<file path="src/rtl/leg_fetch_pkg.sv">
// LEG instruction fetch: shared types and constants.
// State encoding and byte-lane names for the 4-byte instruction word.
package leg_fetch_pkg;

  typedef enum logic [1:0] {
    START = 2'd0,
    FETCH = 2'd1,
    HOLD  = 2'd2
  } fetch_state_e;

  localparam int INSTR_BYTES = 4;

  localparam logic [1:0] IDX_OP   = 2'd0;
  localparam logic [1:0] IDX_ARG1 = 2'd1;
  localparam logic [1:0] IDX_ARG2 = 2'd2;
  localparam logic [1:0] IDX_DEST = 2'd3;

endpackage

</file>
<file path="src/rtl/leg_instruction_fetch.sv">
// LEG front end: owns the PC, fetches 4 bytes per instruction
// from byte-wide memory and hands the word to decode.
module leg_instruction_fetch
  import leg_fetch_pkg::*;
#(
  parameter int ADDR_WIDTH = 8
) (
  input  logic                  clk,
  input  logic                  rst,
  output logic                  mem_req,
  output logic [ADDR_WIDTH-1:0] mem_addr,
  input  logic [7:0]            mem_rdata,
  input  logic                  mem_ack,
  input  logic                  pc_load,
  input  logic [ADDR_WIDTH-1:0] pc_target,
  output logic                  instr_valid,
  input  logic                  instr_ready,
  output logic [7:0]            op_code,
  output logic [7:0]            arg1,
  output logic [7:0]            arg2,
  output logic [7:0]            dest,
  output logic [ADDR_WIDTH-1:0] instr_pc,
  output logic [ADDR_WIDTH-1:0] pc
);

  fetch_state_e state_q, state_d;
  logic [1:0] idx_q, idx_d;
  logic [ADDR_WIDTH-1:0] base_q, base_d;
  logic [ADDR_WIDTH-1:0] ipc_q, ipc_d;
  // bytes 0..2 of the word in flight, hidden until byte 3 lands
  logic [7:0] p_op_q, p_op_d;
  logic [7:0] p_a1_q, p_a1_d;
  logic [7:0] p_a2_q, p_a2_d;
  // presented instruction fields
  logic [7:0] op_q, op_d;
  logic [7:0] a1_q, a1_d;
  logic [7:0] a2_q, a2_d;
  logic [7:0] dst_q, dst_d;

  // Next-state, capture and PC update; redirect overrides all.
  always_comb begin
    state_d = state_q;
    idx_d   = idx_q;
    base_d  = base_q;
    ipc_d   = ipc_q;
    p_op_d  = p_op_q;
    p_a1_d  = p_a1_q;
    p_a2_d  = p_a2_q;
    op_d    = op_q;
    a1_d    = a1_q;
    a2_d    = a2_q;
    dst_d   = dst_q;
    unique case (state_q)
      START: state_d = FETCH;
      FETCH: begin
        if (mem_ack) begin
          idx_d = idx_q + 2'd1;
          unique case (idx_q)
            IDX_OP:   p_op_d = mem_rdata;
            IDX_ARG1: p_a1_d = mem_rdata;
            IDX_ARG2: p_a2_d = mem_rdata;
            IDX_DEST: begin
              op_d    = p_op_q;
              a1_d    = p_a1_q;
              a2_d    = p_a2_q;
              dst_d   = mem_rdata;
              ipc_d   = base_q;
              idx_d   = 2'd0;
              state_d = HOLD;
            end
            default: ;
          endcase
        end
      end
      HOLD: begin
        if (instr_ready) begin
          base_d  = base_q + ADDR_WIDTH'(INSTR_BYTES);
          state_d = FETCH;
        end
      end
      default: state_d = START;
    endcase
    if (pc_load) begin
      base_d  = pc_target;
      idx_d   = 2'd0;
      state_d = FETCH;
      ipc_d   = ipc_q;
      p_op_d  = p_op_q;
      p_a1_d  = p_a1_q;
      p_a2_d  = p_a2_q;
      op_d    = op_q;
      a1_d    = a1_q;
      a2_d    = a2_q;
      dst_d   = dst_q;
    end
  end

  // State and datapath registers, cleared asynchronously.
  always_ff @(posedge clk or posedge rst) begin
    if (rst) begin
      state_q <= START;
      idx_q   <= 2'd0;
      base_q  <= '0;
      ipc_q   <= '0;
      p_op_q  <= 8'd0;
      p_a1_q  <= 8'd0;
      p_a2_q  <= 8'd0;
      op_q    <= 8'd0;
      a1_q    <= 8'd0;
      a2_q    <= 8'd0;
      dst_q   <= 8'd0;
    end else begin
      state_q <= state_d;
      idx_q   <= idx_d;
      base_q  <= base_d;
      ipc_q   <= ipc_d;
      p_op_q  <= p_op_d;
      p_a1_q  <= p_a1_d;
      p_a2_q  <= p_a2_d;
      op_q    <= op_d;
      a1_q    <= a1_d;
      a2_q    <= a2_d;
      dst_q   <= dst_d;
    end
  end

  // Memory request is live only while fetching.
  always_comb begin
    mem_req  = 1'b0;
    mem_addr = '0;
    if (state_q == FETCH) begin
      mem_req  = 1'b1;
      mem_addr = base_q + ADDR_WIDTH'(idx_q);
    end
  end

  assign instr_valid = (state_q == HOLD);
  assign op_code     = op_q;
  assign arg1        = a1_q;
  assign arg2        = a2_q;
  assign dest        = dst_q;
  assign instr_pc    = ipc_q;
  assign pc          = base_q;

endmodule

</file>
<file path="config.mk">
export PLATFORM = ihp-sg13g2
export DESIGN_NAME = leg_instruction_fetch
export DESIGN_NICKNAME = d
export VERILOG_FILES = /design/src/rtl/leg_fetch_pkg.sv /design/src/rtl/leg_instruction_fetch.sv
export SDC_FILE = /design/constraint.sdc
export NUM_CORES = 1
export LEC_CHECK = 0
export BUFFER_PORTS_ARGS = -buffer_cell sg13g2_buf_2
export CAP_MARGIN = 10
export CORE_ASPECT_RATIO = 1.1
export CORE_MARGIN = 22
export CORE_UTILIZATION = 48
export DETAILED_ROUTE_END_ITERATION = 8
export PLACE_DENSITY = 0.74
export SYNTH_ARGS = -nofsm -noshare
export SYNTH_HDL_FRONTEND = slang
export SYNTH_SLANG_ARGS = --single-unit
</file>
<file path="constraint.sdc">
create_clock -name clk -period 4.3 [get_ports clk]
set_input_delay 0.86 -clock clk [delete_from_list [all_inputs] [get_ports clk]]
set_output_delay 0.86 -clock clk [all_outputs]
set_load 0.02 [all_outputs]
</file>
# --- Word level (Yosys, flattened, before mapping) ---
# Index checks and enable logic that the tools add are counted.
word_totals:
  reg_bits: 76
  inputBits: 21
  output_inout_bits: 58
  elab_cells: 50
op_classes:
  add_sub_neg: 3
  eq_ne: 8
  n_mux: 14
  bitwise: 1
  reduce_logical: 13
op_table:
  columns: ["op", "count"]
  rows:
  - ["$mux W8", 4]
  - ["$mux W2", 8]
  - ["$reduce_and A4 Y1", 4]
  - ["$add A8 B2 Y8", 1]
  - ["$add A8 B3 Y8 const B", 1]
  - ["$reduce_bool A2 Y1", 4]
  - ["$eq A2 B2 Y1 const B", 3]
  - ["$ne A3 B2 Y1 const B", 2]
  - ["$pmux W2 S3", 1]
  - ["$eq A2 B1 Y1 const B", 2]
  - ["$logic_not A2 Y1", 2]
  - ["$reduce_and A2 Y1", 2]
  - ["$ne A3 B3 Y1 const B", 1]
  - ["$reduce_and A3 Y1", 1]
  - ["$add A2 B1 Y2 const B", 1]
  - ["$mux W1", 1]
  - ["$not A1 Y1", 1]

# --- Longest topological paths before layout ---
# Gate-level depths: netlist (run 1).
depth:
  depth_word: 5
  depth_mapped: 5
  ltp_nobuf: 5

# --- Least setup slack after synthesis (run 1) ---
# OpenSTA, ideal clock, no wires.
synth_timing:
  path_kind: "reg-to-output"
  startpoint: "reg base_q[4] (netlist: pc[4])"
  endpoint: "out mem_addr[7]"
  arrival_time_ns: 0.928
  required_ns: 3.440
  path_slack_ns: 2.512
  stages_incl_launch_ff: 5
  path_buffers: 0
  cell_sequence: "dfrbpq_1 nand4_1 nor4_1 xnor2_1 nor2_1"
synth_between:
  elab_chain_cells: 2
synth_rtl:
  columns: ["item", "line_no", "source"]
  rows:
  - ["start, declared", "leg_instruction_fetch.sv:28", "logic [ADDR_WIDTH-1:0] base_q, base_d;"]
  - ["start signal, assigned", "leg_instruction_fetch.sv:115", "base_q <= base_d;"]
  - ["$add A8 B2 Y8", "leg_instruction_fetch.sv:133", "mem_addr = base_q + ADDR_WIDTH'(idx_q);"]
  - ["$mux W8", "leg_instruction_fetch.sv:131", "if (state_q == FETCH) begin"]
  - ["end, declared", "leg_instruction_fetch.sv:11", "output logic [ADDR_WIDTH-1:0] mem_addr,"]
# Every way passes these cells.

# --- Worst setup path in the final report (run 1) ---
layout_timing:
  startpoint: "reg base_q[3] (netlist: pc[3])"
  endpoint: "out mem_addr[7]"
# The elaborated chain is that of the path after synthesis.

==> results.ini, run 1 <==
[critical_path]
r2r_start = idx_q[0]
endpoint_kind = output port
reg2reg_slack_ns = 2.47
cp_max_fo = 7
start_kind = flop
path_class = flop to output port
cp_data_arrival_time_ns = 1.36
required_ns = 3.44
crit_path_start = pc[3]

[power]
p_seq_frac = 0.632
powerDensity_nw_per_um2 = 276
p_int_mw = 1.58
p_switching_mw = 0.355
total_power_mw = 1.93
ir_drop_mv = 1.60
switching_share = 0.184
power_leakage_nw = 358
pwr-share-comb = 0.131
power_frac_clock = 0.237

[placement]
place_area_um2 = 6570
dpl_worst_slack_ns = 1.89
place_congestion = 0.555
dp_hpwl_um = 7970
io_buffers = 78

[global_route]
grt_max_degree = 17
grt_use_total = 0.0598
grt_pass1_wl_um = 15600
grt_pass1_vias = 2218
overflow = 0
antenna_found_initial = 0

[final_layout]
final_area_um2 = 6980
area_growth_pct = 18.1
diodes = 0
finish.net_count = 358
drive_gt1_frac = 0.301

[sta]
finalSetupViolCount = 0
rsz0062_at_grt = false
slew_headroom = 0.741
finalCritPeriodShare = 0.517
worstMarginPinSlew_ns = 0.648
fanout_violations = 1
fmax_ghz = 0.449
worst_slack_ns = 2.08
fin_skew_ns = 0.00297
final-max-slew-violation-count = 0
period_minus_slack_ns = 2.22
tns_ns = 0
finalHoldViolations = 0

[drt]
first_pass_iters = 4
ant_nets = 0
wirelength_um = 10200
dr.first_iter.drc_count = 105
num_vias = 1967
detail_route.wl_per_cell_um = 30.1
viasPerCell = 5.80
drcViolationCount = 0

[die]
start_util = 0.494
core_area_um2 = 12000
n_tap_cell = 0
die_w_um = 150
fp.dieH_um = 160
num_rows = 30
design.die.area_um2 = 24000
ios = 79

[clock_tree]
htreeDepth = 4
clock_sinks = 76
clk_pin_slew_worst_paths_ns = 0.03
cts_setup_buffers = 0
clk_latency_ns = 0.33
cts_buffers = 17
cts_buffer_depth = 2
cts_tree = done
clock-root-buffer = buf_4
ctsHoldBuffers = 0
cts-resized-gates = 0

[outcome]
failed_checks = fanout limit
status = finished, violations left

[yosys]
ys_seq_elements = 76
netlist_top_cells_area = dfrbpq_1 63%, mux2_1 20%, xnor2_1 3.4%, nor2_1 2.1%, buf_8 2.0%
syn_nets = 251
netlist_instances = 230
yosysSeqAreaShare = 0.630
yosys.cell_types.count = 27
syn-cell-area_um2 = 5910
yosys_warnings = 1
syn_avg_cell_area_um2 = 25.7
yosys.area.top_type_share = 0.630
synth_top_area_cell = dfrbpq_1

[hold_path]
min_path_type = flop to flop
hp-start = arg1[6]

[run]
drv_cap = 0

-- cell families (layout without fill, tap and decap cells) --
logic type      after synthesis  after routing  share of synthesized area
simple gates                 48             48                     0.0749
flops                        76             76                      0.630
compound gates                9              9                     0.0150
mux                          66             66                      0.203
xor+xnor                     16             16                     0.0393
buf+inv                      15            124                     0.0384
-- routing by layer --
layer,wire length (µm),track usage
Metal5,0,0
Metal4,54,0
Metal3,4890,0.100
Metal2,5250,0.143
-- layout by cell type (no fill, tap or decap) --
cell | Yosys | final
a21o_1 | 1 | 1
a22oi_1 | 2 | 2
buf_1 | 3 | 20
buf_2 | 1 | 78
buf_4 | 0 | 1
buf_8 | 5 | 16
dfrbpq_1 | 76 | 76
inv_1 | 4 | 8
inv_4 | 1 | 1
mux2_1 | 66 | 66
nand2_1 | 9 | 9
nand2_2 | 1 | 1
nand2b_1 | 2 | 2
nand2b_2 | 1 | 1
nand3_1 | 3 | 3
nand3b_1 | 1 | 1
nand4_1 | 1 | 1
nor2_1 | 17 | 17
nor2b_1 | 1 | 1
nor3_1 | 6 | 6
nor3_2 | 2 | 2
nor4_1 | 1 | 1
nor4_2 | 2 | 2
o21ai_1 | 6 | 6
or2_1 | 1 | 1
xnor2_1 | 14 | 14
xor2_1 | 2 | 2
-- layout make-up --
| type | instances | area, µm² |
|---|---|---|
| multi-input combinational | 139 | 1960 |
| inverter | 5 | 32.7 |
| fill | 615 | 4990 |
| timing repair buffer | 98 | 853 |
| clock buffer | 17 | 392 |
| sequential | 76 | 3720 |
| clock inverter | 4 | 21.8 |
-- worst paths after layout --
| check | end | cells past startpoint |
|---|---|---|
| worst max-delay path | mem_addr[7] | 5 |
| worst min-delay path | arg1[6] | 1 |
| worst max register to register | arg1[0] | 7 |
| worst min register to register | arg1[6] | 1 |
| max in group asynchronous | p_a2_q[0] | 6 |
| min in group asynchronous | idx_q[1] | 2 |
-- Yosys cell counts, drive strengths merged --
master / count
a22oi: 2
nor2: 17
nor4: 3
o21ai: 6
xor2: 2
inv: 5
a21o: 1
buf: 10
nand3: 3
nor2b: 1
nand3b: 1
xnor2: 14
or2: 1
nor3: 8
nand2b: 3
mux2: 66
nand2: 10
nand4: 1
dfrbpq: 76
-- worst max-delay path: stages, from the launching register on --
cell	delay [ns]
dfrbpq_1	0.28
nand4_1	0.24
nor4_1	0.22
xnor2_1	0.13
nor2_1	0.05
buf_2	0.11
-- sequential cells by signal, summed over array words and instances, names as in the netlist --
name and count:
instr_pc 8, dest 8, op_code 8, pc 8, idx_q 2, state_q 2, p_a2_q 8, arg1 8
p_a1_q 8, p_op_q 8, arg2 8
-- through the flow --
| step | hold WS (ns) | utilization | std cells |
|---|---|---|---|
| after floorplan | 0.299 | - | 230 |
| after global routing | 0.320 | 0.583 | 339 |
| after CTS | 0.314 | 0.583 | 339 |
| after global placement | 0.303 | 0.549 | 318 |
| after detailed placement | 0.308 | 0.549 | 318 |
| final | 0.314 | 0.583 | 339 |
-- power by group through the flow --
stage          sequential (mW)  combinational, mW  clock (mW)
3_3_place_gp              1.23              0.252           0
4_1_cts                   1.22              0.259       0.466
2_1_floorplan             1.26              0.121           0
6_report                  1.22              0.253       0.458
3_5_place_dp              1.23              0.258           0
5_1_grt                   1.23              0.274       0.490
Note: power is estimated with default switching activity, not from simulation.
==> inputs of run 2 (changes only) <==
==> constraint.sdc (replaced) <==
create_clock -name clk -period 2.3 [get_ports clk]
set_input_delay 0.46 -clock clk [delete_from_list [all_inputs] [get_ports clk]]
set_output_delay 0.46 -clock clk [all_outputs]
set_load 0.02 [all_outputs]
==> run 2 against run 1 <==
Net effect:
- the flow still finishes with violations (fanout limit)
- sequential share of layout area shrank 0.17 points
- count of clock-buffer cells in the layout unchanged
- first-iteration DRC count shrank 11%
- via count up 0.15%
- final cell count is 0.88% higher
- non-clock buffer count increased by 3
- critical path type unchanged
- largest power group unchanged
- highest routed layer unchanged
==> results.ini, run 2 (synthesized netlist as in run 1, its figures left out) <==
[global_route]
grt_use_total = 0.0591  ; was 0.0598
grt_pass1_vias = 2238  ; was 2218
antenna_found_initial = 0  ; unchanged
overflow = 0  ; unchanged
grt_pass1_wl_um = 15100  ; was 15600 µm
grt_max_degree = 17  ; unchanged

[final_layout]
nFillCells = 597  ; was 615
diodes = 0  ; unchanged
final_common_cell = buf_2  ; unchanged
area_growth_pct = 18.5  ; was 18.1%
layout_common_cells = 78 x buf_2, 76 x dfrbpq_1, 66 x mux2_1, 23 x buf_1, 17 x nor2_1  ; was 78 x buf_2, 76 x dfrbpq_1, 66 x mux2_1, 20 x buf_1, 17 x nor2_1
drive_gt1_frac = 0.298  ; was 0.301
finish.net_count = 361  ; was 358
final_area_um2 = 7010  ; was 6980 µm²

[outcome]
status = finished, violations left  ; unchanged
failed_checks = fanout limit  ; unchanged

[clock_tree]
htreeDepth = 4  ; unchanged
cts_buffer_depth = 2  ; unchanged
clk_latency_ns = 0.33  ; about the same
clk_pin_slew_worst_paths_ns = 0.03  ; about the same
cts_buffers = 17  ; unchanged
cts_setup_buffers = 0  ; unchanged
cts-resized-gates = 0  ; unchanged
clock-root-buffer = buf_4  ; unchanged
ctsHoldBuffers = 0  ; unchanged
clock_sinks = 76  ; unchanged
cts_tree = done  ; unchanged

[sta]
slew_headroom = 0.775  ; was 0.741
fanout_violations = 1  ; unchanged
final-max-slew-violation-count = 0  ; unchanged
worstMarginPinSlew_ns = 0.564  ; was 0.648 ns
finalSetupViolCount = 0  ; unchanged
rsz0062_at_grt = false  ; unchanged
tns_ns = 0  ; unchanged
finalHoldViolations = 0  ; unchanged
period_minus_slack_ns = 1.81
fmax_ghz = 0.554
fin_skew_ns = 0.00413  ; was 0.00297 ns
finalCritPeriodShare = 0.785

[critical_path]
reg2reg_depth = 5  ; was 7
cp_max_fo = 7  ; unchanged
path_class = flop to output port  ; unchanged
required_ns = 1.84  ; was 3.44 ns
start_kind = flop  ; unchanged
endpoint_kind = output port  ; unchanged
r2r-end = p_op_q[6]  ; was arg1[0]
reg2reg_slack_ns = 0.96  ; was 2.47 ns
r2r_start = state_q[1]  ; was idx_q[0]
cp_data_arrival_time_ns = 1.35  ; was 1.36 ns

[die]
n_tap_cell = 0  ; unchanged
core_area_um2 = 12000  ; unchanged
ios = 79  ; unchanged
start_util = 0.494  ; unchanged
design.die.area_um2 = 24000  ; unchanged
die_w_um = 150  ; unchanged
fp.dieH_um = 160  ; unchanged
num_rows = 30  ; unchanged

[drt]
ant_nets = 0  ; unchanged
viasPerCell = 5.76  ; was 5.80
drcViolationCount = 0  ; unchanged
detail_route.wl_per_cell_um = 28.8  ; was 30.1 µm
first_pass_iters = 4  ; unchanged
num_vias = 1970  ; was 1967
wirelength_um = 9840  ; was 10200 µm
dr.first_iter.drc_count = 93  ; was 105

[power]
total_power_mw = 3.60  ; was 1.93 mW
ir_drop_mv = 3.78  ; was 1.60 mV
power_leakage_nw = 360  ; was 358 nW
powerDensity_nw_per_um2 = 514  ; was 276 nW/µm²

[placement]
io_buffers = 78  ; unchanged
place_area_um2 = 6590  ; was 6570 µm²
place_congestion = 0.552  ; was 0.555
dp_hpwl_um = 7660  ; was 7970 µm

[run]
drv_cap = 0  ; unchanged

[hold_path]
min_path_cells = 3  ; was 1
min_path_type = input pin to flop  ; was flop to flop
hold_end = pc[7]  ; was arg1[6]
hp-start = pc_target[7]  ; was arg1[6]

run 2: metal layers:
| layer | vias up | GRT usage | routed length (µm) |
|---|---|---|---|
| Metal1 | 1086 | - | - |
| Metal2 | 870 | 0.135 | 4890 |
| Metal3 | 14 | 0.104 | 4880 |
| Metal4 | 0 | 0 | 75 |
| Metal5 | - | 0 | 0 |
run 2: how the worst max path moves through the flow:
| stage | startpoint | to | slack, ns | cells after the start |
|---|---|---|---|---|
| finish | pc[3] | mem_addr[7] | 0.49 | 5 |
| global route | pc[3] | mem_addr[7] | 0.35 | 5 |
| CTS | pc[3] | mem_addr[7] | 0.46 | 5 |
| detailed placement | pc_load | instr_pc[6] | 0.76 | 5 |
| global placement | pc_load | instr_pc[5] | 0.80 | 5 |
| floorplan | rst | arg1[0] | 0.31 | 1 |
run 2: layout make-up:
type,instances,area (µm²),share of cell area
inverter,5,32.7,0.00466
timing repair buffer,101,875,0.125
multi-input combinational,139,1960,0.280
clock inverter,4,21.8,0.00311
clock buffer,17,392,0.0559
sequential,76,3720,0.531
run 2: worst max-delay path, stage by stage (launching register included):
cell	delay, ns
dfrbpq_1	0.28
nand4_1	0.23
nor4_1	0.22
xnor2_1	0.13
nor2_1	0.05
buf_2	0.10
run 2: stage by stage:
stage	instances	hold WS, ns	setup WS, ns	util
after CTS	342	0.281	0.463	0.585
after global routing	342	0.268	0.354	0.585
final	342	0.292	0.493	0.585
after global placement	321	0.303	0.799	0.550
after floorplan	230	0.299	0.311	-
after detailed placement	321	0.307	0.762	0.550
run 2: report_power, final:
part	switching (mW)	internal (mW)	total, mW
Combinational	0.223	0.244	0.467
Sequential	0.106	2.17	2.28
Clock	0.327	0.528	0.855
==> inputs of run 3 (changes only) <==
--- a/config.mk
+++ b/config.mk
@@ -11,7 +11,7 @@
 export CORE_MARGIN = 22
 export CORE_UTILIZATION = 48
 export DETAILED_ROUTE_END_ITERATION = 8
-export PLACE_DENSITY = 0.74
+export PLACE_DENSITY = 0.77
 export SYNTH_ARGS = -nofsm -noshare
 export SYNTH_HDL_FRONTEND = slang
 export SYNTH_SLANG_ARGS = --single-unit
==> constraint.sdc (replaced) <==
create_clock -name clk -period 1.55 [get_ports clk]
set_input_delay 0.31 -clock clk [delete_from_list [all_inputs] [get_ports clk]]
set_output_delay 0.31 -clock clk [all_outputs]
set_load 0.02 [all_outputs]
==> run 3 against run 2 <==
Net effect:
- the flow still finishes with violations (fanout limit)
- non-clock buffer count grew 23
- die area is the same
- setup slack lost 0.44 ns
- sequential share of layout area shrank 1.8 points
- clock power grew 49%
- count of clock-buffer cells in the layout is the same
- combinational power grew 57%
- first-iteration DRC count grew 9.7%
==> results.ini, run 3 (synthesized netlist as in run 1, its figures left out) <==
[critical_path]
cp_slowest_stage_delay_ns = 0.21  ; was 0.28 ns
path_buf_inv = 2  ; was 1
required_ns = 1.24  ; was 1.84 ns
critPathSlowestCell = dfrbpq_2  ; was dfrbpq_1
path_cells = nand4_1, buf_1, nor3_1, xnor2_1, nor2_1, buf_2  ; was nand4_1, nor4_1, xnor2_1, nor2_1, buf_2
cp_data_arrival_time_ns = 1.18  ; was 1.35 ns
path_class = flop to output port  ; unchanged
cp_max_fo = 5  ; was 7
start_kind = flop  ; unchanged
path_delay_family = simple AND/OR/NAND/NOR gates  ; unchanged
endpoint_kind = output port  ; unchanged

[clock_tree]
cts_tree = done  ; unchanged
clock-root-buffer = buf_4  ; unchanged
clk_pin_slew_worst_paths_ns = 0.03  ; about the same
cts_buffer_depth = 2  ; unchanged
clk_latency_ns = 0.33  ; about the same
cts_buffers = 17  ; unchanged
htreeDepth = 4  ; unchanged
clock_sinks = 76  ; unchanged

[power]
ir_drop_mv = 4.21  ; was 3.78 mV
powerDensity_nw_per_um2 = 740  ; was 514 nW/µm²
pwr-share-comb = 0.136  ; was 0.130
p_seq_frac = 0.628  ; was 0.633
p_int_mw = 4.39  ; was 2.95 mW
switching_share = 0.184  ; was 0.182
power_frac_clock = 0.236  ; was 0.237
power_leakage_nw = 347  ; was 360 nW
p_switching_mw = 0.989  ; was 0.656 mW

[drt]
detail_route.wl_per_cell_um = 27.9  ; was 28.8 µm
num_vias = 2065  ; was 1970
first_pass_iters = 4  ; unchanged
dr.first_iter.drc_count = 102  ; was 93
drcViolationCount = 0  ; unchanged
wirelength_um = 10200  ; was 9840 µm
viasPerCell = 5.66  ; was 5.76
ant_nets = 0  ; unchanged

[placement]
io_buffers = 78  ; unchanged
dp_hpwl_um = 7750  ; was 7660 µm
place_congestion = 0.549  ; was 0.552

[die]
fp.dieH_um = 160  ; unchanged
n_tap_cell = 0  ; unchanged
design.die.area_um2 = 24000  ; unchanged
num_rows = 30  ; unchanged
start_util = 0.494  ; unchanged
core_area_um2 = 12000  ; unchanged
ios = 79  ; unchanged
die_w_um = 150  ; unchanged

[final_layout]
area_growth_pct = 23.1  ; was 18.5%
final_common_cell = buf_2  ; unchanged
drive_gt1_frac = 0.348  ; was 0.298
final_util = 0.607  ; was 0.585
layout_common_cells = 87 x buf_2, 68 x dfrbpq_1, 66 x mux2_1, 34 x buf_1, 18 x buf_8  ; was 78 x buf_2, 76 x dfrbpq_1, 66 x mux2_1, 23 x buf_1, 17 x nor2_1
multi_input_area_um2 = 1990  ; was 1960 µm²
register_area_um2 = 3740  ; was 3720 µm²
diodes = 0  ; unchanged
finish.net_count = 384  ; was 361
nFillCells = 584  ; was 597

[global_route]
overflow = 0  ; unchanged
grt_pass1_wl_um = 15200  ; was 15100 µm
grt_pass1_vias = 2225  ; was 2238
grt_use_total = 0.0589  ; was 0.0591
grt_max_degree = 17  ; unchanged
antenna_found_initial = 0  ; unchanged

[sta]
final-max-slew-violation-count = 0  ; unchanged
finalSetupViolCount = 0  ; unchanged
slew_headroom = 0.888  ; was 0.775
worstMarginPinSlew_ns = 0.280  ; was 0.564 ns
period_minus_slack_ns = 1.49
fanout_violations = 1  ; unchanged
fmax_ghz = 0.669
finalHoldViolations = 0  ; unchanged
finalCritPeriodShare = 0.964
fin_skew_ns = 0.00451  ; was 0.00413 ns
rsz0062_at_grt = true  ; was false
hold_slack_ns = 0.147  ; was 0.292 ns

[outcome]
status = finished, violations left  ; unchanged
failed_checks = fanout limit  ; unchanged

[hold_path]
min_path_type = input pin to flop  ; unchanged

[run]
drv_cap = 0  ; unchanged

## run 3: metrics by stage
stage	std cells	TNS (ns)	setup slack [ns]	instance area [µm²]	power, mW
2_1_floorplan	230	0	0.312	5910	3.82
3_3_place_gp	325	0	0.250	6670	4.11
5_1_grt	365	-0.0455	-0.0285	7270	5.58
4_1_cts	351	0	0.0120	7140	5.41
6_report	365	0	0.0557	7270	5.38
3_5_place_dp	325	0	0.237	6670	4.13
## run 3: final cells by class
cell class,instances,area share
Clock inverter,4,0.00299
Inverter,5,0.00474
Sequential cell,76,0.514
Multi-Input combinational cell,139,0.274
Clock buffer,17,0.0539
Timing Repair Buffer,124,0.151
## run 3: final timing paths
check / start / end / slack [ns] / depth (start not counted)
hold reg to reg: p_a2_q[4] / arg2[4] / 0.32 / 1
hold / removal: pc_target[5] / pc[5] / 0.15 / 3
setup / recovery: pc[2] / mem_addr[6] / 0.06 / 6
max in group asynchronous: rst / p_a1_q[3] / 0.88 / 4
min in group asynchronous: rst / state_q[0] / 0.24 / 2
setup reg to reg: idx_q[1] / arg1[7] / 0.35 / 6
## run 3: routing by layer
metal,global-route usage,vias up,wire length (µm)
Metal2,0.141,899,5270
Metal4,0,0,207
Metal3,0.0985,37,4720
Metal1,-,1129,-
Metal5,0,-,0
## run 3: worst min-delay path, cell delays in order
cell and delay, ns:
buf_2 0.06, nand2_1 0.04, o21ai_1 0.04
## run 3: power by group through the flow
stage,Combinational (mW),Sequential (mW),Clock [mW]
global route,0.794,3.42,1.37
global placement,0.701,3.41,0
floorplan,0.335,3.48,0
finish,0.731,3.38,1.27
detailed placement,0.710,3.42,0
CTS,0.721,3.40,1.30
## run 3: timing repair
action,in CTS,in global routing
setup endpoints to repair,5,5
resized for setup,5,7
pin swaps,2,3
setup buffers,5,14
hold buffers,0,0
